The PDK used here is ASAP7 with modified .lib files: the timing, capacitance and power values were changed, while the .lef, .gds and wire RC files are unchanged. All results below are for the modified .lib, and differ from what the original PDK gives.

**src/rtl/pong_pixel_renderer.sv**
```systemverilog
// Pong playfield renderer: ball, left paddle and background with 1-clock registered RGB/syncs.
// Optional 1-pixel white playfield border when PONG_BORDER_EN is defined.
module pong_pixel_renderer #(
  parameter int unsigned ResolutionSize = 10,
  parameter int unsigned ColorSize      = 4,
  parameter int unsigned BallSize       = 8,
  parameter int unsigned PaddleWidth    = 8,
  parameter int unsigned PaddleHeight   = 48,
  parameter int unsigned PaddleX        = 16,
  parameter int unsigned BallStep       = 2,
  parameter int unsigned PaddleStep     = 4
) (
  input  logic                      clock,
  input  logic                      reset,
  input  logic [ResolutionSize-1:0] Xresolution,
  input  logic [ResolutionSize-1:0] Yresolution,
  input  logic [ResolutionSize-1:0] xpos,
  input  logic [ResolutionSize-1:0] ypos,
  input  logic                      hsync_in,
  input  logic                      vsync_in,
  input  logic                      up,
  input  logic                      down,
  input  logic                      serve,
  output logic [ColorSize-1:0]      red,
  output logic [ColorSize-1:0]      green,
  output logic [ColorSize-1:0]      blue,
  output logic                      hsync,
  output logic                      vsync,
  output logic                      miss,
  output logic [3:0]                score
);

  // One extra bit so edge sums never wrap.
  localparam int unsigned W = ResolutionSize + 1;
  typedef logic [W-1:0] wide_t;
  typedef logic [ResolutionSize-1:0] pos_t;

  localparam wide_t BallW   = wide_t'(BallSize);
  localparam wide_t PadXW   = wide_t'(PaddleX);
  localparam wide_t PadWW   = wide_t'(PaddleWidth);
  localparam wide_t PadHW   = wide_t'(PaddleHeight);
  localparam wide_t StepW   = wide_t'(BallStep);
  localparam wide_t PStepW  = wide_t'(PaddleStep);
  localparam logic [ColorSize-1:0] Ones = {ColorSize{1'b1}};

  typedef enum logic [1:0] {StIdle = 2'd0, StPlay = 2'd1, StMiss = 2'd2} state_e;

  state_e state_q;
  pos_t   ball_x_q, ball_y_q, paddle_y_q;
  logic   dx_q, dy_q;
  logic   vsync_prev_q;
  logic   tick;

  wide_t xw, yw, xres_w, yres_w, bx_w, by_w, py_w;
  assign xw     = {1'b0, xpos};
  assign yw     = {1'b0, ypos};
  assign xres_w = {1'b0, Xresolution};
  assign yres_w = {1'b0, Yresolution};
  assign bx_w   = {1'b0, ball_x_q};
  assign by_w   = {1'b0, ball_y_q};
  assign py_w   = {1'b0, paddle_y_q};

  assign tick = vsync_prev_q & ~vsync;

  // Pixel classification
  logic active, ball_hit, paddle_hit;
  logic [ColorSize-1:0] red_d, green_d, blue_d;
  assign active     = (xpos < Xresolution) && (ypos < Yresolution);
  assign ball_hit   = (xw >= bx_w) && (xw < bx_w + BallW) && (yw >= by_w) && (yw < by_w + BallW);
  assign paddle_hit = (xw >= PadXW) && (xw < PadXW + PadWW) &&
                      (yw >= py_w) && (yw < py_w + PadHW);

`ifdef PONG_BORDER_EN
  logic border;
  assign border = (xw == '0) || (xw == xres_w - wide_t'(1)) ||
                  (yw == '0) || (yw == yres_w - wide_t'(1));
`endif

  always_comb begin
    red_d   = '0;
    green_d = '0;
    blue_d  = '0;
    if (active) begin
      if (ball_hit) begin
        red_d   = Ones;
        green_d = Ones;
        blue_d  = Ones;
      end else if (paddle_hit) begin
        green_d = Ones;
`ifdef PONG_BORDER_EN
      end else if (border) begin
        red_d   = Ones;
        green_d = Ones;
        blue_d  = Ones;
`endif
      end
    end
  end

  always_ff @(posedge clock or posedge reset) begin
    if (reset) begin
      red          <= '0;
      green        <= '0;
      blue         <= '0;
      hsync        <= 1'b1;
      vsync        <= 1'b1;
      vsync_prev_q <= 1'b1;
    end else begin
      red          <= red_d;
      green        <= green_d;
      blue         <= blue_d;
      hsync        <= hsync_in;
      vsync        <= vsync_in;
      vsync_prev_q <= vsync;
    end
  end

  // Next-position decisions, all based on pre-move positions
  wide_t pad_max, pad_next, y_next, centre_x, centre_y;
  logic  dy_next, overlap, x_wall, x_pad, x_miss;

  assign pad_max  = yres_w - PadHW;
  assign centre_x = (xres_w - BallW) >> 1;
  assign centre_y = (yres_w - BallW) >> 1;
  assign overlap  = (by_w < py_w + PadHW) && (py_w < by_w + BallW);
  assign x_wall   = dx_q && (bx_w + BallW + StepW >= xres_w);
  assign x_pad    = !dx_q && (bx_w <= PadXW + PadWW + StepW) && overlap;
  assign x_miss   = !dx_q && (bx_w <= StepW) && !overlap;

  always_comb begin
    pad_next = py_w;
    if (up && !down) begin
      pad_next = (py_w <= PStepW) ? '0 : py_w - PStepW;
    end else if (down && !up) begin
      pad_next = (py_w + PStepW > pad_max) ? pad_max : py_w + PStepW;
    end
  end

  always_comb begin
    y_next  = dy_q ? by_w + StepW : by_w - StepW;
    dy_next = dy_q;
    if (!dy_q && (by_w <= StepW)) begin
      y_next  = '0;
      dy_next = 1'b1;
    end else if (dy_q && (by_w + BallW + StepW >= yres_w)) begin
      y_next  = yres_w - BallW;
      dy_next = 1'b0;
    end
  end

  always_ff @(posedge clock or posedge reset) begin
    if (reset) begin
      state_q    <= StIdle;
      ball_x_q   <= '0;
      ball_y_q   <= '0;
      paddle_y_q <= '0;
      dx_q       <= 1'b1;
      dy_q       <= 1'b1;
      miss       <= 1'b0;
      score      <= '0;
    end else begin
      miss <= 1'b0;
      if (tick) paddle_y_q <= pad_next[ResolutionSize-1:0];
      unique case (state_q)
        StIdle: begin
          ball_x_q <= centre_x[ResolutionSize-1:0];
          ball_y_q <= centre_y[ResolutionSize-1:0];
          if (tick && serve) begin
            state_q <= StPlay;
            dx_q    <= 1'b1;
            dy_q    <= 1'b1;
            score   <= '0;
          end
        end
        StPlay: begin
          if (tick) begin
            ball_y_q <= y_next[ResolutionSize-1:0];
            dy_q     <= dy_next;
            if (x_wall) begin
              dx_q     <= 1'b0;
              ball_x_q <= pos_t'(xres_w - BallW);
            end else if (x_pad) begin
              dx_q     <= 1'b1;
              ball_x_q <= pos_t'(PadXW + PadWW);
              if (score != 4'hf) score <= score + 4'd1;
            end else if (x_miss) begin
              ball_x_q <= '0;
              state_q  <= StMiss;
              miss     <= 1'b1;
            end else begin
              ball_x_q <= dx_q ? pos_t'(bx_w + StepW) : pos_t'(bx_w - StepW);
            end
          end
        end
        StMiss: begin
          if (tick) state_q <= StIdle;
        end
        default: state_q <= StIdle;
      endcase
    end
  end

endmodule

```
**config.mk**
```make
export PLATFORM = asap7
export DESIGN_NAME = pong_pixel_renderer
export DESIGN_NICKNAME = d
export VERILOG_FILES = /design/src/rtl/pong_pixel_renderer.sv
export SDC_FILE = /design/constraint.sdc
export NUM_CORES = 1
export LEC_CHECK = 0
export BUFFER_PORTS_ARGS = -buffer_cell BUFx2_ASAP7_75t_R
export CORE_MARGIN = 1
export CORE_UTILIZATION = 56
export CORNER = TC
export DETAILED_ROUTE_END_ITERATION = 12
export PLACE_DENSITY = 0.8
export SKIP_CTS_REPAIR_TIMING = 1
export SYNTH_ARGS = -nofsm -noshare
export SYNTH_HDL_FRONTEND = slang
export SYNTH_SLANG_ARGS = --single-unit
export TC_NLDM_LIB_FILES = /design/modified/asap7sc7p5t_AO_RVT_TT_nldm_211120.lib /design/modified/asap7sc7p5t_INVBUF_RVT_TT_nldm_220122.lib /design/modified/asap7sc7p5t_OA_RVT_TT_nldm_211120.lib /design/modified/asap7sc7p5t_SIMPLE_RVT_TT_nldm_211120.lib /design/modified/asap7sc7p5t_SEQ_RVT_TT_nldm_220123.lib
```
**constraint.sdc**
```tcl
# times in ps, capacitances in fF
create_clock -name clock -period 700 [get_ports clock]
set_clock_uncertainty 10 [all_clocks]
set_input_delay 70 -clock clock [delete_from_list [all_inputs] [get_ports clock]]
set_output_delay 70 -clock clock [all_outputs]
set_load 5 [all_outputs]
```
**asap7_excerpts/config.mk**
```make
# From asap7/config.mk (excerpt)
# The design's config.mk overrides what is set with ?=.
export DONT_USE_CELLS          = *x1p*_ASAP7* *xp*_ASAP7*
export DONT_USE_CELLS          += SDF* ICG*
export IO_PLACER_H             ?= M4
export IO_PLACER_V             ?= M5
export MIN_ROUTING_LAYER       ?= M2
export MIN_CLK_ROUTING_LAYER   ?= M4
export MAX_ROUTING_LAYER       ?= M7
```
**asap7_excerpts/tech.lef**
```lef
# From asap7/lef/asap7_tech_1x_201209.lef (excerpt)
LAYER M1
  TYPE ROUTING ;
  DIRECTION VERTICAL ;
  PITCH 0.036 ;
  WIDTH 0.018 ;
END M1
LAYER M2
  TYPE ROUTING ;
  DIRECTION HORIZONTAL ;
  WIDTH 0.018 ;
  PITCH 0.045 0.036 ;
END M2
LAYER M3
  TYPE ROUTING ;
  DIRECTION VERTICAL ;
  PITCH 0.036 ;
  WIDTH 0.018 ;
END M3
LAYER M4
  TYPE ROUTING ;
  DIRECTION HORIZONTAL ;
  PITCH 0.048 ;
  WIDTH 0.024 ;
END M4
LAYER M5
  TYPE ROUTING ;
  DIRECTION VERTICAL ;
  PITCH 0.048 ;
  WIDTH 0.024 ;
END M5
LAYER M6
  TYPE ROUTING ;
  DIRECTION HORIZONTAL ;
  PITCH 0.064 ;
  WIDTH 0.032 ;
END M6
LAYER M7
  TYPE ROUTING ;
  DIRECTION VERTICAL ;
  PITCH 0.064 ;
  WIDTH 0.032 ;
  TYPE ROUTING ;
  DIRECTION VERTICAL ;
END M7
# From asap7/lef/asap7sc7p5t_28_R_1x_220121a.lef (excerpt)
SITE asap7sc7p5t
  CLASS CORE ;
  SIZE 0.054 BY 0.270 ;
END asap7sc7p5t
```
**asap7_excerpts/setRC.tcl**
```tcl
# From asap7/setRC.tcl (excerpt)
# Resistance in kohm and capacitance in fF, per um of wire. Final timing uses extracted values instead.
set_layer_rc -layer M2 -resistance 4.62311E-02 -capacitance 1.84542E-01
set_layer_rc -layer M3 -resistance 3.63251E-02 -capacitance 1.53955E-01
set_layer_rc -layer M4 -resistance 2.03083E-02 -capacitance 1.89434E-01
set_layer_rc -layer M5 -resistance 1.93005E-02 -capacitance 1.71593E-01
set_layer_rc -layer M6 -resistance 1.18619E-02 -capacitance 1.76146E-01
set_layer_rc -layer M7 -resistance 1.25311E-02 -capacitance 1.47030E-01
set_wire_rc -signal -resistance 3.23151E-02 -capacitance 1.73323E-01
set_wire_rc -clock -resistance 5.13971E-02 -capacitance 1.44549E-01
```
**asap7_excerpts/modified/cells.lib**
```liberty
/* Modified .lib (not the original ASAP7 values) */
/* Excerpt of the modified library that the flow read. It holds, for a selection of cell families,
   the type with the most instances after synthesis of the first run. Some cells of the worst setup
   path after layout of the first run are included. Delay tables are given for some arcs of that
   path, cut to the rows and columns near its slews and loads. Of an arc's conditions, only those
   that set its delay on the path are kept. The other tables are samples, cut to their first index
   points. All files have the units and conditions of the first. Everything else is left out. */
/* /design/modified/asap7sc7p5t_AO_RVT_TT_nldm_211120.lib (modified) */
library (asap7sc7p5t_AO_RVT_TT_nldm_211120) {
  delay_model : table_lookup;
  capacitive_load_unit (1,ff);
  leakage_power_unit : "1pW";
  time_unit : "1ps";
  voltage_unit : "1V";
  nom_voltage : 0.7;
  lu_table_template (delay_template_7x7_x1) {
    variable_1 : input_net_transition;
    variable_2 : total_output_net_capacitance;
  }
  power_lut_template (power_template_7x7_x1) {
    variable_1 : input_transition_time;
    variable_2 : total_output_net_capacitance;
  }
  cell (AO21x1_ASAP7_75t_R) {
    area : 0.08748;
    leakage_power () {
      value : 99.4931;
    }
    pin (Y) {
      direction : output;
      function : "(A1 * A2) + (B)";
      internal_power () {
        related_pin : "B";
        when : "(!A1 * !A2)";
        rise_power (power_template_7x7_x1) {
          index_1 ("5, 10, 20");
          index_2 ("0.72, 1.44");
          values ( \
            "0.131394, 0.136664", \
            "0.125986, 0.130958", \
            "0.120687, 0.124878" \
          );
        }
      }
    }
    pin (A1) {
      direction : input;
      capacitance : 0.544905;
      rise_capacitance : 0.544905;
      fall_capacitance : 0.536529;
    }
    pin (A2) {
      direction : input;
      capacitance : 0.55862;
      rise_capacitance : 0.55862;
      fall_capacitance : 0.558218;
    }
    pin (B) {
      direction : input;
      capacitance : 0.559322;
      rise_capacitance : 0.55322;
      fall_capacitance : 0.559322;
    }
  }
  cell (AO221x1_ASAP7_75t_R) {
    area : 0.1458;
    pin (Y) {
      direction : output;
      function : "(A1 * A2) + (B1 * B2) + (C)";
      timing () {
        related_pin : "C";
        timing_sense : positive_unate;
        timing_type : combinational;
        when : "(A1 * !A2 * B1 * !B2)";
        cell_fall (delay_template_7x7_x1) {
          index_1 ("20, 40");
          index_2 ("0.72, 1.44, 2.88");
          values ( \
            "51.199, 56.8027, 66.0171", \
            "58.5447, 64.1429, 73.3937" \
          );
        }
      }
    }
    pin (A1) {
      direction : input;
      capacitance : 0.462472;
      rise_capacitance : 0.455623;
      fall_capacitance : 0.462472;
    }
    pin (A2) {
      direction : input;
      capacitance : 0.428854;
      rise_capacitance : 0.426684;
      fall_capacitance : 0.428854;
    }
    pin (B1) {
      direction : input;
      capacitance : 0.507479;
      rise_capacitance : 0.507292;
      fall_capacitance : 0.507479;
    }
    pin (B2) {
      direction : input;
      capacitance : 0.475255;
      rise_capacitance : 0.475255;
      fall_capacitance : 0.469817;
    }
    pin (C) {
      direction : input;
      capacitance : 0.472025;
      rise_capacitance : 0.465747;
      fall_capacitance : 0.472025;
    }
  }
  cell (AO32x1_ASAP7_75t_R) {
    area : 0.11664;
    pin (Y) {
      direction : output;
      function : "(A1 * A2 * A3) + (B1 * B2)";
      timing () {
        related_pin : "A1";
        timing_sense : positive_unate;
        timing_type : combinational;
        when : "(A2 * A3 * B1 * !B2)";
        cell_rise (delay_template_7x7_x1) {
          index_1 ("10, 20, 40");
          index_2 ("0.72, 1.44, 2.88");
          values ( \
            "36.6648, 42.494, 52.5563", \
            "41.4676, 47.2814, 57.343", \
            "49.3673, 55.2933, 65.4452" \
          );
        }
      }
    }
    pin (A1) {
      direction : input;
      capacitance : 0.492351;
      rise_capacitance : 0.488541;
      fall_capacitance : 0.492351;
    }
    pin (A2) {
      direction : input;
      capacitance : 0.408535;
      rise_capacitance : 0.408535;
      fall_capacitance : 0.404918;
    }
    pin (A3) {
      direction : input;
      capacitance : 0.45602;
      rise_capacitance : 0.45602;
      fall_capacitance : 0.45183;
    }
    pin (B1) {
      direction : input;
      capacitance : 0.43419;
      rise_capacitance : 0.43419;
      fall_capacitance : 0.434176;
    }
    pin (B2) {
      direction : input;
      capacitance : 0.39311;
      rise_capacitance : 0.39311;
      fall_capacitance : 0.387565;
    }
  }
}
/* /design/modified/asap7sc7p5t_INVBUF_RVT_TT_nldm_220122.lib (modified) */
library (asap7sc7p5t_INVBUF_RVT_TT_nldm_211120) {
  lu_table_template (delay_template_7x7_x1) {
    variable_1 : input_net_transition;
    variable_2 : total_output_net_capacitance;
  }
  cell (BUFx2_ASAP7_75t_R) {
    area : 0.0729;
    leakage_power () {
      value : 193.725;
    }
    pin (Y) {
      direction : output;
      function : "A";
    }
    pin (A) {
      direction : input;
      capacitance : 0.438109;
      rise_capacitance : 0.438109;
      fall_capacitance : 0.438069;
    }
  }
  cell (BUFx3_ASAP7_75t_R) {
    area : 0.08748;
    pin (Y) {
      direction : output;
      function : "A";
      timing () {
        related_pin : "A";
        timing_sense : positive_unate;
        timing_type : combinational;
        cell_fall (delay_template_7x7_x1) {
          index_1 ("40, 80");
          index_2 ("2.88, 5.76");
          values ( \
            "40.6416, 45.7758", \
            "52.2791, 57.7128" \
          );
        }
      }
    }
    pin (A) {
      direction : input;
      capacitance : 0.516264;
      rise_capacitance : 0.516264;
      fall_capacitance : 0.516244;
    }
  }
  cell (INVx1_ASAP7_75t_R) {
    area : 0.04374;
    leakage_power () {
      value : 46.5545;
    }
    pin (Y) {
      direction : output;
      function : "!A";
      timing () {
        related_pin : "A";
        timing_sense : negative_unate;
        timing_type : combinational;
        cell_rise (delay_template_7x7_x1) {
          index_1 ("5, 10");
          index_2 ("0.72, 1.44");
          values ( \
            "10.3607, 14.7619", \
            "13.049, 17.4239" \
          );
        }
      }
    }
    pin (A) {
      direction : input;
      capacitance : 0.526939;
      rise_capacitance : 0.526939;
      fall_capacitance : 0.5267;
    }
  }
}
/* /design/modified/asap7sc7p5t_OA_RVT_TT_nldm_211120.lib (modified) */
library (asap7sc7p5t_OA_RVT_TT_nldm_211120) {
  lu_table_template (delay_template_7x7_x1) {
    variable_1 : input_net_transition;
    variable_2 : total_output_net_capacitance;
  }
  cell (OA21x2_ASAP7_75t_R) {
    area : 0.10206;
    leakage_power () {
      value : 268.511;
    }
    pin (Y) {
      direction : output;
      function : "(A1 * B) + (A2 * B)";
      timing () {
        related_pin : "A1";
        timing_sense : positive_unate;
        timing_type : combinational;
        cell_rise (delay_template_7x7_x1) {
          index_1 ("5, 10, 20");
          index_2 ("1.44, 2.88, 5.76");
          values ( \
            "25.0315, 29.4081, 37.0044", \
            "26.8364, 31.21, 38.7969", \
            "30.7648, 35.072, 42.6722" \
          );
        }
      }
    }
    pin (A1) {
      direction : input;
      capacitance : 0.576871;
      rise_capacitance : 0.569031;
      fall_capacitance : 0.576871;
    }
    pin (A2) {
      direction : input;
      capacitance : 0.608287;
      rise_capacitance : 0.607281;
      fall_capacitance : 0.608287;
    }
    pin (B) {
      direction : input;
      capacitance : 0.59556;
      rise_capacitance : 0.59556;
      fall_capacitance : 0.587715;
    }
  }
}
/* /design/modified/asap7sc7p5t_SIMPLE_RVT_TT_nldm_211120.lib (modified) */
library (asap7sc7p5t_SIMPLE_RVT_TT_nldm_211120) {
  lu_table_template (delay_template_7x7_x1) {
    variable_1 : input_net_transition;
    variable_2 : total_output_net_capacitance;
  }
  power_lut_template (power_template_7x7_x1) {
    variable_1 : input_transition_time;
    variable_2 : total_output_net_capacitance;
  }
  cell (AND2x2_ASAP7_75t_R) {
    area : 0.08748;
    leakage_power () {
      value : 130.314;
    }
    pin (Y) {
      direction : output;
      function : "(A * B)";
      timing () {
        related_pin : "A";
        timing_sense : positive_unate;
        timing_type : combinational;
        cell_rise (delay_template_7x7_x1) {
          index_1 ("5, 10");
          index_2 ("1.44, 2.88, 5.76");
          values ( \
            "22.7611, 26.9582, 34.2503", \
            "24.1799, 28.3643, 35.6845" \
          );
        }
      }
    }
    pin (A) {
      direction : input;
      capacitance : 0.396327;
      rise_capacitance : 0.396327;
      fall_capacitance : 0.385484;
    }
    pin (B) {
      direction : input;
      capacitance : 0.431584;
      rise_capacitance : 0.43134;
      fall_capacitance : 0.431584;
    }
  }
  cell (MAJx2_ASAP7_75t_R) {
    area : 0.13122;
    leakage_power () {
      value : 171.078;
    }
    pin (Y) {
      direction : output;
      function : "(A * B) + (A * C) + (B * C)";
      timing () {
        related_pin : "A";
        timing_sense : positive_unate;
        timing_type : combinational;
        cell_rise (delay_template_7x7_x1) {
          index_1 ("5, 10, 20");
          index_2 ("1.44, 2.88, 5.76");
          values ( \
            "21.5884, 25.4192, 31.9236", \
            "23.058, 26.8812, 33.3853", \
            "26.2804, 30.0887, 36.592" \
          );
        }
      }
    }
    pin (A) {
      direction : input;
      capacitance : 0.436261;
      rise_capacitance : 0.435995;
      fall_capacitance : 0.436261;
    }
    pin (B) {
      direction : input;
      capacitance : 0.823228;
      rise_capacitance : 0.816702;
      fall_capacitance : 0.823228;
    }
    pin (C) {
      direction : input;
      capacitance : 0.700077;
      rise_capacitance : 0.700077;
      fall_capacitance : 0.69947;
    }
  }
  cell (NAND2x1_ASAP7_75t_R) {
    area : 0.08748;
    leakage_power () {
      value : 85.7614;
    }
    pin (Y) {
      direction : output;
      function : "(!A) + (!B)";
      timing () {
        related_pin : "A";
        timing_sense : negative_unate;
        timing_type : combinational;
        cell_rise (delay_template_7x7_x1) {
          index_1 ("20, 40, 80");
          index_2 ("5.76, 11.52, 23.04");
          values ( \
            "60.5768, 98.9248, 175.147", \
            "73.4523, 111.378, 188.068", \
            "98.0228, 137.133, 212.856" \
          );
        }
      }
    }
    pin (A) {
      direction : input;
      capacitance : 0.722834;
      rise_capacitance : 0.722834;
      fall_capacitance : 0.696399;
    }
    pin (B) {
      direction : input;
      capacitance : 0.722942;
      rise_capacitance : 0.721855;
      fall_capacitance : 0.722942;
    }
  }
  cell (NOR2x1_ASAP7_75t_R) {
    area : 0.08748;
    leakage_power () {
      value : 80.4215;
    }
    pin (Y) {
      direction : output;
      function : "(!A * !B)";
      timing () {
        related_pin : "A";
        timing_sense : negative_unate;
        timing_type : combinational;
        cell_rise (delay_template_7x7_x1) {
          index_1 ("5, 10");
          index_2 ("0.72, 1.44, 2.88");
          values ( \
            "11.3953, 14.84, 21.6263", \
            "13.2414, 16.7134, 23.5349" \
          );
        }
      }
    }
    pin (A) {
      direction : input;
      capacitance : 0.821115;
      rise_capacitance : 0.790269;
      fall_capacitance : 0.821115;
    }
    pin (B) {
      direction : input;
      capacitance : 0.834088;
      rise_capacitance : 0.834088;
      fall_capacitance : 0.832062;
    }
  }
  cell (OR3x1_ASAP7_75t_R) {
    area : 0.08748;
    leakage_power () {
      value : 126.447;
    }
    pin (Y) {
      direction : output;
      function : "(A) + (B) + (C)";
      timing () {
        related_pin : "C";
        timing_sense : positive_unate;
        timing_type : combinational;
        cell_fall (delay_template_7x7_x1) {
          index_1 ("10, 20, 40");
          index_2 ("0.72, 1.44");
          values ( \
            "45.9369, 51.6199", \
            "49.2368, 54.9118", \
            "55.0636, 60.7946" \
          );
        }
      }
    }
    pin (A) {
      direction : input;
      capacitance : 0.508698;
      rise_capacitance : 0.508698;
      fall_capacitance : 0.506894;
    }
    pin (B) {
      direction : input;
      capacitance : 0.475633;
      rise_capacitance : 0.465899;
      fall_capacitance : 0.475633;
    }
    pin (C) {
      direction : input;
      capacitance : 0.475879;
      rise_capacitance : 0.465237;
      fall_capacitance : 0.475879;
    }
  }
  cell (TIEHIx1_ASAP7_75t_R) {
    area : 0.04374;
    leakage_power () {
      value : 0.710235;
    }
    pin (H) {
      direction : output;
      function : "1";
    }
  }
  cell (XNOR2x2_ASAP7_75t_R) {
    area : 0.16038;
    leakage_power () {
      value : 345.344;
    }
    pin (Y) {
      direction : output;
      function : "(A * B) + (!A * !B)";
      timing () {
        related_pin : "B";
        timing_sense : positive_unate;
        timing_type : combinational;
        when : "A";
        cell_fall (delay_template_7x7_x1) {
          index_1 ("20, 40, 80");
          index_2 ("1.44, 2.88");
          values ( \
            "48.0131, 53.854", \
            "55.455, 61.2801", \
            "67.0233, 73.1735" \
          );
        }
      }
      internal_power () {
        related_pin : "B";
        when : "!A";
        rise_power (power_template_7x7_x1) {
          index_1 ("5, 10, 20");
          index_2 ("1.44, 2.88");
          values ( \
            "0.612114, 0.621911", \
            "0.607165, 0.616556", \
            "0.599877, 0.609269" \
          );
        }
      }
    }
    pin (A) {
      direction : input;
      capacitance : 0.885116;
      rise_capacitance : 0.881238;
      fall_capacitance : 0.885116;
    }
    pin (B) {
      direction : input;
      capacitance : 0.855717;
      rise_capacitance : 0.855717;
      fall_capacitance : 0.760551;
    }
  }
}
/* /design/modified/asap7sc7p5t_SEQ_RVT_TT_nldm_220123.lib (modified) */
library (asap7sc7p5t_SEQ_RVT_TT_nldm_220123) {
  lu_table_template (delay_template_7x7) {
    variable_1 : input_net_transition;
    variable_2 : total_output_net_capacitance;
  }
  power_lut_template (passive_power_template_7x1) {
    variable_1 : input_transition_time;
  }
  cell (DFFASRHQNx1_ASAP7_75t_R) {
    area : 0.37908;
    leakage_power () {
      value : 311.639;
    }
    pin (QN) {
      direction : output;
      function : "IQN";
      timing () {
        related_pin : "CLK";
        timing_sense : non_unate;
        timing_type : rising_edge;
        cell_fall (delay_template_7x7) {
          index_1 ("40, 80");
          index_2 ("0.72, 1.44, 2.88");
          values ( \
            "112.217, 122.61, 138.794", \
            "126.811, 137.238, 153.427" \
          );
        }
      }
    }
    pin (CLK) {
      direction : input;
      capacitance : 0.444383;
      rise_capacitance : 0.444383;
      fall_capacitance : 0.442652;
      internal_power () {
        when : "(!D * !RESETN * !SETN * !QN)";
        rise_power (passive_power_template_7x1) {
          index_1 ("5, 10");
          values ( \
            "0.341778, 0.338058" \
          );
        }
      }
    }
    pin (D) {
      direction : input;
      capacitance : 0.539212;
      rise_capacitance : 0.539212;
      fall_capacitance : 0.536405;
    }
    pin (RESETN) {
      direction : input;
      capacitance : 0.710198;
      rise_capacitance : 0.710198;
      fall_capacitance : 0.707831;
    }
    pin (SETN) {
      direction : input;
      capacitance : 1.03627;
      rise_capacitance : 1.03415;
      fall_capacitance : 1.03627;
    }
    ff (IQN,IQNN) {
      clear : "!SETN";
      clocked_on : "CLK";
      next_state : "!D";
      preset : "!RESETN";
    }
  }
}
```
The following results are with the modified .lib, not the original.
## Yosys cells after proc, flatten, opt, wreduce, memory -nomap -nowiden

Index checks and enable logic that the tools add are counted.

| word-level totals | value |
|---|---|
| register bits after elaboration | 50 |
| latch bits | 0 |
| bits in writable memories | 0 |
| memory bits (read-only) | 0 |
| input port bits | 47 |
| output and inout port bits | 19 |
| logic and storage cells | 141 |
| memories kept | 0 |

| operators by class | value |
|---|---|
| $add $sub $neg | 15 |
| $mul | 0 |
| divide/modulo/power cells | 0 |
| order comparisons | 19 |
| eq/ne operators | 13 |
| shifts and indexed selects | 0 |
| muxes and demuxes | 47 |
| bitwise logic cells | 2 |
| reduce and logical (&&, ||, !) cells | 32 |

Operator list:

| kind | count |
|---|---|
| 10-bit two-way mux | 13 |
| 10-bit by 11-bit < comparator with 1-bit output | 5 |
| 4-bit two-way mux | 10 |
| 10-bit case mux with 2 select lines | 2 |
| 10-bit greater-or-equal comparator | 3 |
| 10-bit by 4-bit adder with 11-bit output, second input constant | 2 |
| 11-bit by 2-bit adder with 11-bit output, second input constant | 2 |
| 11-bit by 10-bit greater-or-equal comparator with 1-bit output | 2 |
| 10-bit by 4-bit subtractor with 11-bit output, second input constant | 2 |
| 10-bit by 2-bit adder with 10-bit output, second input constant | 2 |
| 10-bit by 2-bit <= comparator with 1-bit output, second input constant | 2 |
| 10-bit < comparator | 2 |
| 10-bit by 2-bit subtractor with 10-bit output, second input constant | 2 |
| 1-bit logical AND | 18 |
| 2-bit inequality test, second input constant | 8 |
| 1-bit two-way mux | 12 |
| 2-bit two-way mux | 6 |
| 6-bit AND reduction | 2 |
| 10-bit by 3-bit adder with 11-bit output, second input constant | 1 |
| 10-bit by 6-bit adder with 11-bit output, second input constant | 1 |
| 11-bit greater-than comparator | 1 |
| 10-bit by 6-bit subtractor with 11-bit output, second input constant | 1 |
| 10-bit by 5-bit greater-or-equal comparator with 1-bit output, second input constant | 1 |
| 10-bit by 3-bit <= comparator with 1-bit output, second input constant | 1 |
| other kinds (18) | 27 |

## Longest topological paths before layout

Gate-level depths: netlist of the first run.

| depth | value |
|---|---|
| depth in word-level cells | 10 |
| gate-level depth with buffers | 12 |
| mapped depth without buffers | 9 |

## Worst setup path after synthesis of the first run

OpenSTA, ideal clock, no wires.

| timing path | value |
|---|---|
| path type | register -> register |
| start | register ball_y_q[4] |
| end | register ball_y_q[4] |
| library setup time | 43.0 ps |
| data arrival time | 647.3 ps |
| data required time | 647.0 ps |
| setup slack | -0.3 ps |
| stages on the path, launching flop included | 12 |
| path buffers | 2 |
| period minus slack after synthesis | 700.3 ps |
| cells stage by stage | DFFASRHQNx1 -> BUFx6f -> OR5x1 -> XOR2x2 -> XOR2x2 -> AO32x1 -> AO21x1 -> AO21x2 -> BUFx6f -> AND2x2 -> OR3x1 -> AOI22x1 |

| between the ends | value |
|---|---|
| cells in the longest elaborated chain, start to end | 8 |
| elaborated cells on any way between the ends | 13 |
| classes of those cells | add/sub (4); order compare (2); mux (5); reduce/logical (2) |

RTL lines:

| element | line | text |
|---|---|---|
| start, declared | 49 | `pos_t ball_x_q, ball_y_q, paddle_y_q;` |
| start signal, assigned | 167 | `ball_y_q <= centre_y[ResolutionSize-1:0];` |
| start signal, assigned | 177 | `ball_y_q <= y_next[ResolutionSize-1:0];` |
| 10-bit by 4-bit adder with 11-bit output | 145 | `end else if (dy_q && (by_w + BallW + StepW >= yres_w)) begin` |
| 11-bit by 2-bit adder with 11-bit output | 145 |  |
| 11-bit by 10-bit greater-or-equal comparator with 1-bit output | 145 |  |
| 1-bit logical AND | 145 |  |
| 10-bit two-way mux | 145 |  |
| 10-bit two-way mux * | 142 | `if (!dy_q && (by_w <= StepW)) begin` |
| 10-bit two-way mux * | 176 | `if (tick) begin` |
| 10-bit case mux with 2 select lines * | 164 | `unique case (state_q)` |

Every way passes the cells marked *; elsewhere a longest branch is shown, timed or not. The select of a mux whose other input is x is not followed.
A chain may end at the register's enable or synchronous reset.

## Worst setup path in the final report of the first run

| timing path | value |
|---|---|
| start | register paddle_y_q[4] |
| end | register paddle_y_q[9] |

| between the ends | value |
|---|---|
| cells in the longest elaborated chain, start to end | 5 |
| elaborated cells on any way between the ends | 8 |
| classes of those cells | add/sub (2); order compare (2); mux (4) |

RTL lines:

| element | line | text |
|---|---|---|
| start, declared | 49 |  |
| start signal, assigned | 163 | `if (tick) paddle_y_q <= pad_next[ResolutionSize-1:0];` |
| 10-bit by 3-bit adder with 11-bit output | 135 | `pad_next = (py_w + PStepW > pad_max) ? pad_max : py_w + PStepW;` |
| 11-bit greater-than comparator | 135 |  |
| 10-bit two-way mux | 135 |  |
| 10-bit two-way mux | 134 | `end else if (down && !up) begin` |
| 10-bit two-way mux * | 132 | `if (up && !down) begin` |

Marked as above.

## The excerpt's cells in the synthesized netlist of the first run

Cells by type:

| cell type | count | area of all instances (µm²) |
|---|---|---|
| AO21x1 | 93 | 8.136 |
| BUFx2 | 83 | 6.051 |
| INVx1 | 82 | 3.587 |
| XNOR2x2 | 49 | 7.859 |
| OA21x2 | 46 | 4.695 |
| AND2x2 | 46 | 4.024 |
| DFFASRHQNx1 | 44 | 16.680 |
| NAND2x1 | 44 | 3.849 |
| OR3x1 | 40 | 3.499 |
| NOR2x1 | 29 | 2.537 |
| MAJx2 | 26 | 3.412 |
| AO221x1 | 17 | 2.479 |
| AO32x1 | 15 | 1.750 |
| BUFx3 | 1 | 0.087 |
| TIEHIx1 | 1 | 0.044 |
| other types (25) | 278 | 34.671 |
| total | 894 | 103.358 |

## Worst setup path after layout of the first run, arc by arc

With extracted wires. A load is pins plus wire; the timer also models wire resistance, so a delay can differ from the table's value at that load.

| start of the path | value |
|---|---|
| path type | register -> register |
| clock arrival at the launching flip-flop | 82.5 ps |

Arc by arc:

| cell type | arc | edges | input wire delay (ps) | slew at the input (ps) | fanout | load (fF) | cell delay (ps) | output arrival (ps) |
|---|---|---|---|---|---|---|---|---|
| DFFASRHQNx1 | CLK to QN | rise to fall | 0.0 | 40.7 | 2 | 1.49 | 123.4 | 205.9 |
| BUFx3 | A to Y | fall to fall | 0.1 | 49.9 | 6 | 4.89 | 46.8 | 252.8 |
| OR3x1 | C to Y | fall to fall | 0.4 | 23.5 | 2 | 1.10 | 53.2 | 306.4 |
| OR2x2 | B to Y | fall to fall | 0.1 | 24.8 | 3 | 2.02 | 47.6 | 354.0 |
| XNOR2x2 | B to Y | fall to fall | 0.1 | 23.0 | 3 | 2.25 | 52.4 | 406.5 |
| AO32x1 | B2 to Y | fall to fall | 0.1 | 24.3 | 1 | 0.97 | 55.6 | 462.2 |
| AO221x1 | C to Y | fall to fall | 0.1 | 20.9 | 1 | 1.71 | 58.7 | 521.1 |
| AO21x1 | A1 to Y | fall to fall | 0.4 | 30.4 | 2 | 1.39 | 46.7 | 568.1 |
| NAND2x1 | A to Y | fall to rise | 0.1 | 22.7 | 8 | 6.38 | 65.9 | 634.2 |
| OR2x2 | B to Y | rise to rise | 0.2 | 109.5 | 1 | 0.56 | 59.6 | 693.9 |
| AO32x1 | A1 to Y | rise to rise | 0.0 | 17.3 | 1 | 0.70 | 40.0 | 733.9 |

| end of the path | value |
|---|---|
| data arrival time | 734.0 ps |
| data required time | 741.3 ps |
| setup slack | 7.4 ps |

The following results are with the modified .lib, not the original.
==> run_results.csv, run 1 <==
group,metric,value,unit
status,outcome,"completed",
power,p_switching,463,µW
hold_path,holdCritPathClass,"in -> reg",
worst_setup_path,cp_data_arrival_time,734,ps
cells_and_area,synthToLayoutAreaGrowth,8.65,%
die,die_y,15.6,µm
cells_and_area,fin_nets,1021,
place,post-place-ws,6.33,ps
power,p_total,1170,µW
power,ir_worst_vdd,2680,µV
place,io_buffers,65,
clock_tree,htree_levels,2,
cells_and_area,drive_gt1_frac,0.413,
logic_synthesis,syn_area_per_cell,0.116,µm²
route,num_vias,9006,
route,dr.pass1.iters,4,
clock_tree,cts_sinks,44,
worst_setup_path,worst-path-max-fanout,8,
power,clkPwrFrac,0.050,
flow_run,drv_cap,0,
die,die-area,243,µm²
die,coreArea,183,µm²
logic_synthesis,synth_seq_cells,44,
logic_synthesis,syn_area,103,µm²
timing,tightestPinTransition,203,ps
power,internal_power,706,µW
clock_tree,cts.clk_slew.worst_paths,41,ps
global_route,grtUsageTotal,0.120,
logic_synthesis,yosysWarningCount,1,
route,wl_per_cell,2.29,µm
route,antenna_left,0,
timing,setup_viol,0,
place,dpl.cell_count,1060,
clock_tree,numCtsBuffers,5,
power,p_comb_frac,0.802,
route,routed_wl,2460,µm
die,die_w,15.6,µm
power,power_density,10400,nW/µm²
clock_tree,clock_latency,83,ps
cells_and_area,most-common-layout-cells,"AO21x1, INVx1, BUFx2",
worst_setup_path,crit_path_end_kind,"flop",
timing,postLayoutSetupSlackWorst,7.38,ps
timing,max_freq,1440,MHz
die,fp-row-count,50,
power,pwr-share-seq,0.148,
route,drc_errors,0,
worst_setup_path,worstPathRequired,741,ps
global_route,grt_pass1_vias,7762,
power,leakagePower,0.0984,µW
global_route,grt_max_degree,30,
global_route,grt_pass1_wl,3840,µm
timing,rsz0062_at_grt,"false",
power,p_sw_frac,0.396,
timing,timing_max_transition_violations_final,0,
worst_setup_path,worstRegToRegCells,10,
cells_and_area,diodes,0,
timing,min_period_over_period,0.989,
die,io_pins,66,
logic_synthesis,syn-instance-count,894,
hold_path,min_path_cells,3,
timing,hold_viol_final,0,
place,routabilityCongestion,0.593,
route,drt-initial-drc-count,302,
logic_synthesis,yosysSeqAreaShare,0.161,
logic_synthesis,synth_cell_types,40,
worst_setup_path,cp-start-kind,"flop",
cells_and_area,layout_commonest_cell,"AO21x1",
clock_tree,cts_root_buffer,"BUFx4",
global_route,overflow,0,
cells_and_area,fillerInstances,1039,
timing,period_minus_slack,693,ps
die,initial_core_util,0.565,
cells_and_area,stdcell_count,1075,
timing,slew_headroom,0.366,
worst_setup_path,critPathKind,"reg -> reg",
clock_tree,clockBufferDepth,2,
place,dp_hpwl,1890,µm
clock_tree,cts_tree,"done",
route,viasPerCell,8.38,
==> cells in the mapped netlist <==
library cell	count	area share
NAND3x1	1	0.0016
OA22x2	12	0.017
AO21x2	1	0.00099
AO211x2	2	0.0045
MAJx2	26	0.033
AOI22x1	4	0.0056
OAI22x1	5	0.0071
BUFx3	1	0.00085
AND5x1	2	0.0023
AND4x1	11	0.011
INVx1	82	0.035
BUFx2	83	0.059
AO21x1	93	0.079
OA31x2	8	0.017
AOI211x1	9	0.015
AO31x2	2	0.0045
AND3x1	43	0.036
NAND2x1	44	0.037
AND2x2	46	0.039
TIEHIx1	1	0.00042
AO22x1	26	0.033
OR3x1	40	0.034
OR5x1	5	0.0056
OR4x1	14	0.014
DFFASRHQNx1	44	0.16
NOR3x1	4	0.0062
BUFx6f	2	0.0028
OA211x2	32	0.036
NOR2x1	29	0.025
OA21x2	46	0.045
OA222x2	5	0.0085
AO222x2	2	0.0034
AOI221x1	9	0.018
OR2x2	33	0.028
XNOR2x2	49	0.076
AO221x1	17	0.024
AO32x1	15	0.017
XOR2x2	13	0.020
OAI21x1	17	0.019
AOI21x1	16	0.018
==> area by class of cell <==
type                       count  area [µm²]  share of cell area
tap                          100        2.92              0.0260
inverter                      82        3.62              0.0322
timing repair buffer         116        9.30              0.0828
multi-input combinational    681        76.6               0.682
sequential                    44        16.7               0.149
clock inverter                 2       0.408             0.00364
clock buffer                   6       0.831             0.00740
tie                           44        1.92              0.0171
==> path summary, 6_finish.rpt <==
kind | from | endpoint | slack [ps]
worst max-delay path | paddle_y_q[4]$_DFFE_PP0P_ | paddle_y_q[9]$_DFFE_PP0P_ | 7
worst min-delay path | hsync_in | hsync$_DFF_PP1_ | 7
worst max register to register | paddle_y_q[4]$_DFFE_PP0P_ | paddle_y_q[9]$_DFFE_PP0P_ | 7
worst min register to register | vsync$_DFF_PP1_ | vsync_prev_q$_DFF_PP1_ | 81
max in group asynchronous | reset | paddle_y_q[7]$_DFFE_PP0P_ | 522
min in group asynchronous | reset | score[0]$_DFFE_PP0P_ | 13
==> routing by layer <==
metal | wire [µm] | GRT usage | vias up
M2 | 884 | 0.292 | 4916
M5 | 41 | 0.0194 | 0
M7 | 0 | 0 | -
M3 | 1230 | 0.247 | 705
M6 | 0 | 0 | 0
M1 | - | - | 3337
M4 | 306 | 0.0198 | 48
==> sequential cells by signal, summed over array words and instances, names as in the netlist <==
signal and count:
state_q 2, paddle_y_q 10, ball_x_q 10, blue 1, ball_y_q 10, score 4
dy_q 1, miss 1, vsync 1, green 1, dx_q 1, vsync_prev_q 1
hsync 1
==> power groups by stage <==
stage | registers (µW) | clock network [µW] | logic [µW]
floorplan | 169 | 0 | 825
global placement | 176 | 0 | 913
detailed placement | 176 | 0 | 920
CTS | 173 | 58.3 | 923
global route | 175 | 60.7 | 969
finish | 173 | 58.0 | 938
==> worst max-delay path: stages, from the launching register on <==
cell and delay (ps):
DFFASRHQNx1 123, BUFx3 47, OR3x1 53, OR2x2 48
XNOR2x2 52, AO32x1 56, AO221x1 59, AO21x1 47
NAND2x1 66, OR2x2 60, AO32x1 40
==> per-stage QoR <==
step / cell area (µm²) / setup TNS [ps] / util / hold slack, ps
floorplan: 105 / 0 / - / 41.5
global placement: 110 / 0 / 0.603 / 63.3
detailed placement: 110 / 0 / 0.603 / 63.7
CTS: 112 / -2.81 / 0.610 / -40.6
global route: 112 / 0 / 0.614 / 2.02
finish: 112 / 0 / 0.614 / 7.42
==> cells by family after synthesis <==
kind of cell / count (synthesis) / share of synthesized area
xor+xnor: 62 / 0.0962
other cells: 1 / 0.000423
buf+inv: 168 / 0.0969
compound gates: 321 / 0.373
flops: 44 / 0.161
simple gates: 272 / 0.239
fa+ha+maj: 26 / 0.0330
(Power assumes the default switching activity.)
==> run 2: changes to the inputs <==
--- a/config.mk
+++ b/config.mk
@@ -6,10 +6,11 @@
 export NUM_CORES = 1
 export LEC_CHECK = 0
+export ABC_AREA = 1
 export BUFFER_PORTS_ARGS = -buffer_cell BUFx2_ASAP7_75t_R
 export CORE_MARGIN = 1
-export CORE_UTILIZATION = 56
+export CORE_UTILIZATION = 57
 export CORNER = TC
 export DETAILED_ROUTE_END_ITERATION = 12
-export PLACE_DENSITY = 0.8
+export PLACE_DENSITY = 0.81
 export SKIP_CTS_REPAIR_TIMING = 1
 export SYNTH_ARGS = -nofsm -noshare
==> constraint.sdc (replaced) <==
# times in ps, capacitances in fF
create_clock -name clock -period 700 [get_ports clock]
set_clock_uncertainty 10 [all_clocks]
set_input_delay 35 -clock clock [delete_from_list [all_inputs] [get_ports clock]]
set_output_delay 35 -clock clock [all_outputs]
set_load 5 [all_outputs]
The following results are with the modified .lib, not the original.
==> run 2 against run 1 <==
Against the previous run:
- combinational power increased by 31%
- clock-buffer cell count increased by 1
- synthesized cell count increased by 23%
- via count increased by 4.4%
- fmax increased by 3.2%
- routed wire length increased by 6.9%
- core utilization increased by 1.3 points
- cell area increased by 16%
- critical path depth increased by 5
- clock power decreased by 1%
- largest power group unchanged
- highest routed layer unchanged
==> run_results.csv, run 2 <==
group,metric,value,unit
status,outcome,"completed",
flow_run,drv_cap,0,
timing,period_minus_slack,671,ps
clock_tree,cts.clk_slew.worst_paths,37,ps
die,coreArea,207,µm²
timing,min_period_over_period,0.959,
die,die_y,16.5,µm
logic_synthesis,yosysTopAreaCellShare,0.150,
clock_tree,cts_sinks,44,
worst_setup_path,crit_family,"simple AND/OR/NAND/NOR gates",
worst_setup_path,crit_path_end_kind,"flop",
route,viasPerCell,7.21,
place,post-place-ws,39.1,ps
clock_tree,cts_tree,"done",
power,ir_worst_vdd,3160,µV
clock_tree,htree_levels,2,
worst_setup_path,path_common_cell,"NOR2x2",
worst_setup_path,cp-start-kind,"flop",
worst_setup_path,critPathKind,"reg -> reg",
clock_tree,clockBufferDepth,2,
route,drc_errors,0,
logic_synthesis,synth_flop_cell,"DFFASRHQNx1",
power,leakagePower,0.105,µW
global_route,grtUsageTotal,0.116,
logic_synthesis,synth_seq_cells,44,
die,die_w,16.5,µm
worst_setup_path,worstRegToRegCells,15,
route,dr.pass1.iters,3,
timing,max_freq,1490,MHz
timing,fin_setup_tns,0,ps
global_route,overflow,0,
logic_synthesis,synth_cell_types,44,
die,fp-row-count,53,
logic_synthesis,synth.area.top_cells,"NOR2x1, DFFASRHQNx1, OAI21x1, XOR2x2, NOR3x1",
timing,hold_viol_final,0,
logic_synthesis,yosysWarningCount,1,
logic_synthesis,syn_area_per_cell,0.110,µm²
route,drt-initial-drc-count,206,
route,routed_wl,2630,µm
logic_synthesis,yosysSeqAreaShare,0.139,
route,antenna_left,0,
clock_tree,cts_root_buffer,"BUFx4",
logic_synthesis,syn_area,120,µm²
worst_setup_path,worstPathRequired,743,ps
worst_setup_path,cp_data_arrival_time,715,ps
worst_setup_path,cp_num_buf_inv,2,
logic_synthesis,yosysMostFrequentCell,"NOR2x1",
place,routabilityCongestion,0.599,
global_route,grt_max_degree,30,
global_route,grt_pass1_wl,4210,µm
clock_tree,clock_latency,81,ps
route,num_vias,9404,
logic_synthesis,ys_top_cells_by_count,"NOR2x1, INVx1, OAI21x1",
cells_and_area,fin_nets,1245,
hold_path,min_path_cells,4,
timing,timing_max_transition_violations_final,0,
die,initial_core_util,0.581,
timing,rsz0062_at_grt,"false",
timing,tightestPinTransition,229,ps
die,io_pins,66,
worst_setup_path,critPathMaxStageDelay,109,ps
route,wl_per_cell,2.02,µm
worst_setup_path,crit_cells,15,
worst_setup_path,worst-path-max-fanout,13,
cells_and_area,layout_commonest_cell,"NOR2x1",
logic_synthesis,syn-instance-count,1097,
logic_synthesis,async_flop_share,1.00,
cells_and_area,diodes,0,
worst_setup_path,cp_slowest_cell,"DFFASRHQNx1",
global_route,grt_pass1_vias,8485,
die,die-area,273,µm²
power,power_density,11500,nW/µm²
timing,postLayoutSetupSlackWorst,28.6,ps
cells_and_area,synthToLayoutAreaGrowth,7.84,%
cells_and_area,drive_gt1_frac,0.316,
place,dp_hpwl,2200,µm
place,io_buffers,65,
timing,slew_headroom,0.284,
logic_synthesis,post-synth-top-area-cell,"NOR2x1",
hold_path,holdCritPathClass,"in -> reg",
timing,setup_viol,0,
worst_setup_path,cp_cell_sequence,"BUFx3 -> INVx2 -> NOR3x1 -> NAND3x2 -> NOR3x2 -> NOR2x2 -> NOR2x1 -> OAI21x1 -> NOR3x1 -> NOR2x1 -> NOR2x2 -> OA21x2 -> NOR2x2 -> NOR2x1 -> NOR2x2",
clock_tree,numCtsBuffers,5,
cells_and_area,reg_top3,"ball_x_q (10), ball_y_q (10), paddle_y_q (10)",
timing,hold-worst-slack,1.78,ps
cells_and_area,most-common-layout-cells,"NOR2x1, INVx1, OAI21x1",
## run 2: worst min-delay path, delay by kind of cell
family          cells  cell delay, ps
compound gates      1              14
simple gates        2              50
buf+inv             1              29
## run 2: worst paths after layout
kind,startpoint,end,slack (ps)
worst min-delay path,xpos[8],blue[2]$_DFF_PP0_,2
worst min register to register,vsync$_DFF_PP1_,vsync_prev_q$_DFF_PP1_,82
worst max-delay path,ball_x_q[3]$_DFFE_PP0P_,score[0]$_DFFE_PP0P_,29
min in group asynchronous,reset,paddle_y_q[8]$_DFFE_PP0P_,10
max in group asynchronous,reset,dy_q$_DFFE_PP1P_,515
worst max register to register,ball_x_q[3]$_DFFE_PP0P_,score[0]$_DFFE_PP0P_,29
## run 2: cell families after synthesis
family                   count (synthesis)  share of synthesized area
adder cells (fa/ha/maj)                 13                     0.0142
AO/OA/AOI/OAI                          273                      0.257
flip-flops                              44                      0.139
AND/OR/NAND/NOR                        496                      0.413
XOR/XNOR                                54                     0.0721
other                                    1                   0.000363
buffers and inverters                  216                      0.105
## run 2: area by class of cell
type	instances	area, µm²
Multi-Input combinational cell	836	91.0
Fill cell	1159	77.3
Sequential cell	44	16.7
Timing Repair Buffer	119	9.33
Inverter	148	6.78
Tap cell	106	3.09
Tie cell	44	1.92
Clock buffer	7	0.933
Clock inverter	1	0.0729
## run 2: metrics by stage
stage / cells / utilization / power [µW] / cell area, µm²
detailed placement: 1280 / 0.616 / 1420 / 128
floorplan: 1140 / - / 1310 / 122
finish: 1305 / 0.627 / 1490 / 130
global placement: 1280 / 0.616 / 1410 / 128
global route: 1305 / 0.627 / 1550 / 130
CTS: 1288 / 0.621 / 1480 / 129
## run 2: where the power goes
part	internal [µW]	leakage [µW]	switching [µW]
logic	609	0.0945	623
clock network	30.6	0.00181	26.7
registers	156	0.00844	46.0
## run 2: routing by layer
metal  GRT usage  routed length (µm)  share of wire  vias to the layer above
M1             -                   -              -                     3694
M4        0.0192                 276           0.10                       41
M2         0.289                1000           0.38                     5085
M7             0                   0              0                        -
M5        0.0167                  39          0.015                        0
M3         0.236                1320           0.50                      584
M6             0                   0              0                        0
==> run 3: changes to the inputs <==
Settings changed: ABC_AREA 1 to not set, CORE_UTILIZATION 57 to 56, PLACE_DENSITY 0.81 to 0.8.
The following results are with the modified .lib, not the original.
==> run 3 against run 2 <==
Against the previous run:
- cell area decreased by 13%
- clock-buffer cell count fell by 2
- sequential power is 14% lower
- critical path type unchanged
- clock power is 25% lower
- critical endpoint is now ball_x_q[3]$_DFFE_PP0P_
- setup slack worse by 15 ps
==> run_results.csv, run 3 (synthesis results as in run 1) <==
group,metric,value,unit
cells_and_area,multi_input_area,76.7,µm²
clock_tree,cts_tree,"done",
route,wl_per_cell,2.27,µm
power,internal_power,698,µW
timing,min_period_over_period,0.981,
timing,max_freq,1460,MHz
timing,rsz0062_at_grt,"false",
power,ir_worst_vdd,2590,µV
global_route,grt_pass1_vias,7870,
worst_setup_path,critPathKind,"reg -> reg",
power,clkPwrFrac,0.037,
power,pwr-share-seq,0.150,
timing,period_minus_slack,687,ps
timing,slew_headroom,0.450,
timing,setup_viol,0,
die,die_w,15.6,µm
die,die-area,243,µm²
hold_path,holdCritPathClass,"in -> reg",
timing,timing_max_transition_violations_final,0,
clock_tree,clock_latency,81,ps
clock_tree,htree_levels,2,
power,p_comb_frac,0.813,
die,die_y,15.6,µm
timing,tightestPinTransition,176,ps
route,routed_wl,2470,µm
cells_and_area,drive_gt1_frac,0.422,
cells_and_area,synthToLayoutAreaGrowth,9.11,%
worst_setup_path,cp-start-kind,"flop",
power,p_total,1160,µW
cells_and_area,reg_top3,"ball_x_q (10), ball_y_q (10), paddle_y_q (10)",
place,dp_hpwl,1890,µm
worst_setup_path,crit_path_end_kind,"flop",
timing,fin_setup_tns,0,ps
worst_setup_path,worstPathRequired,763,ps
power,p_sw_frac,0.397,
cells_and_area,diodes,0,
global_route,grt_pass1_wl,3890,µm
die,io_pins,66,
cells_and_area,most-common-layout-cells,"AO21x1, BUFx2, INVx1",
global_route,grtUsageTotal,0.121,
clock_tree,cts.clk_slew.worst_paths,36,ps
cells_and_area,fin_nets,1035,
die,initial_core_util,0.565,
status,outcome,"completed",
clock_tree,cts_root_buffer,"BUFx4",
route,antenna_left,0,
route,num_vias,9065,
worst_setup_path,worst-path-max-fanout,14,
clock_tree,cts_sinks,44,
global_route,overflow,0,
place,routabilityCongestion,0.592,
flow_run,drv_cap,0,
route,dr.pass1.iters,4,
place,io_buffers,65,
route,drt-initial-drc-count,249,
timing,hold-worst-slack,1.19,ps
power,p_switching,460,µW
cells_and_area,fillerInstances,1032,
power,power_density,10300,nW/µm²
global_route,grt_max_degree,28,
power,leakagePower,0.0989,µW
route,drc_errors,0,
route,viasPerCell,8.33,
cells_and_area,seqCellArea,16.7,µm²
worst_setup_path,cp_data_arrival_time,749,ps
die,fp-row-count,50,
timing,hold_viol_final,0,
clock_tree,clockBufferDepth,2,
die,coreArea,183,µm²
cells_and_area,layout_commonest_cell,"AO21x1",
clock_tree,numCtsBuffers,5,
## run 3: cell count changes in the layout (fill, tap and decap cells not counted), moves of 31 or more
| cell | change |
|---|---|
| NOR2x1 | -178 |
| OAI21x1 | -86 |
| AO21x1 | +48 |
| INVx1 | -48 |
| XNOR2x2 | +42 |
| NOR3x1 | -39 |
| NAND2x1 | -35 |
| OR3x1 | +34 |
| XOR2x2 | -33 |
| OR2x2 | +31 |
## run 3: per-layer routing
layer | up-vias | wire (µm) | track usage
M1 | 3364 | - | -
M2 | 4948 | 906 | 0.294
M3 | 698 | 1220 | 0.248
M4 | 53 | 301 | 0.0227
M5 | 2 | 47 | 0.0203
M6 | 0 | 0 | 0
M7 | - | 0 | 0
## run 3: layout make-up
cell class                      instances  share of cell area
Clock buffer                            5             0.00452
Clock inverter                          2             0.00142
Inverter                               82              0.0321
Multi-Input combinational cell        681               0.680
Sequential cell                        44               0.148
Tap cell                              100              0.0259
Tie cell                               44              0.0171
Timing Repair Buffer                  130              0.0913
## run 3: final timing paths
check                                          start                         to  slack, ps  cells after the start
max                        paddle_y_q[4]$_DFFE_PP0P_    ball_x_q[3]$_DFFE_PP0P_         13                     11
min in group asynchronous                      reset            hsync$_DFF_PP1_          4                      5
max in group asynchronous                      reset           dx_q$_DFFE_PP1P_        528                      6
min reg2reg                          vsync$_DFF_PP1_     vsync_prev_q$_DFF_PP1_         87                      1
max reg2reg                paddle_y_q[4]$_DFFE_PP0P_    ball_x_q[3]$_DFFE_PP0P_         13                     11
min                                   Yresolution[2]  paddle_y_q[2]$_DFFE_PP0P_          1                      3
## run 3: power groups by stage
stage | Sequential (µW) | Clock [µW] | Combinational, µW
floorplan | 169 | 0 | 825
global placement | 176 | 0 | 913
detailed placement | 176 | 0 | 919
CTS | 173 | 43.4 | 921
global route | 175 | 45.6 | 974
finish | 173 | 42.9 | 942
## run 3: stage by stage
step	worst slack, ps	utilization	std cells	instance area (µm²)
6_report	13.4	0.616	1088	113
5_1_grt	2.67	0.616	1088	113
2_1_floorplan	2.80	-	937	105
3_5_place_dp	9.44	0.603	1060	110
3_3_place_gp	18.7	0.603	1060	110
4_1_cts	1.27	0.607	1067	111
## run 3: worst max-delay path, stage by stage, from the launching register on
cell	delay (ps)
DFFASRHQNx1	121
BUFx3	45
BUFx3	48
XNOR2x2	76
AO221x1	52
AO21x1	36
AO221x1	57
AO31x2	42
AND4x1	33
OR3x1	68
AO21x1	45
AO22x1	41
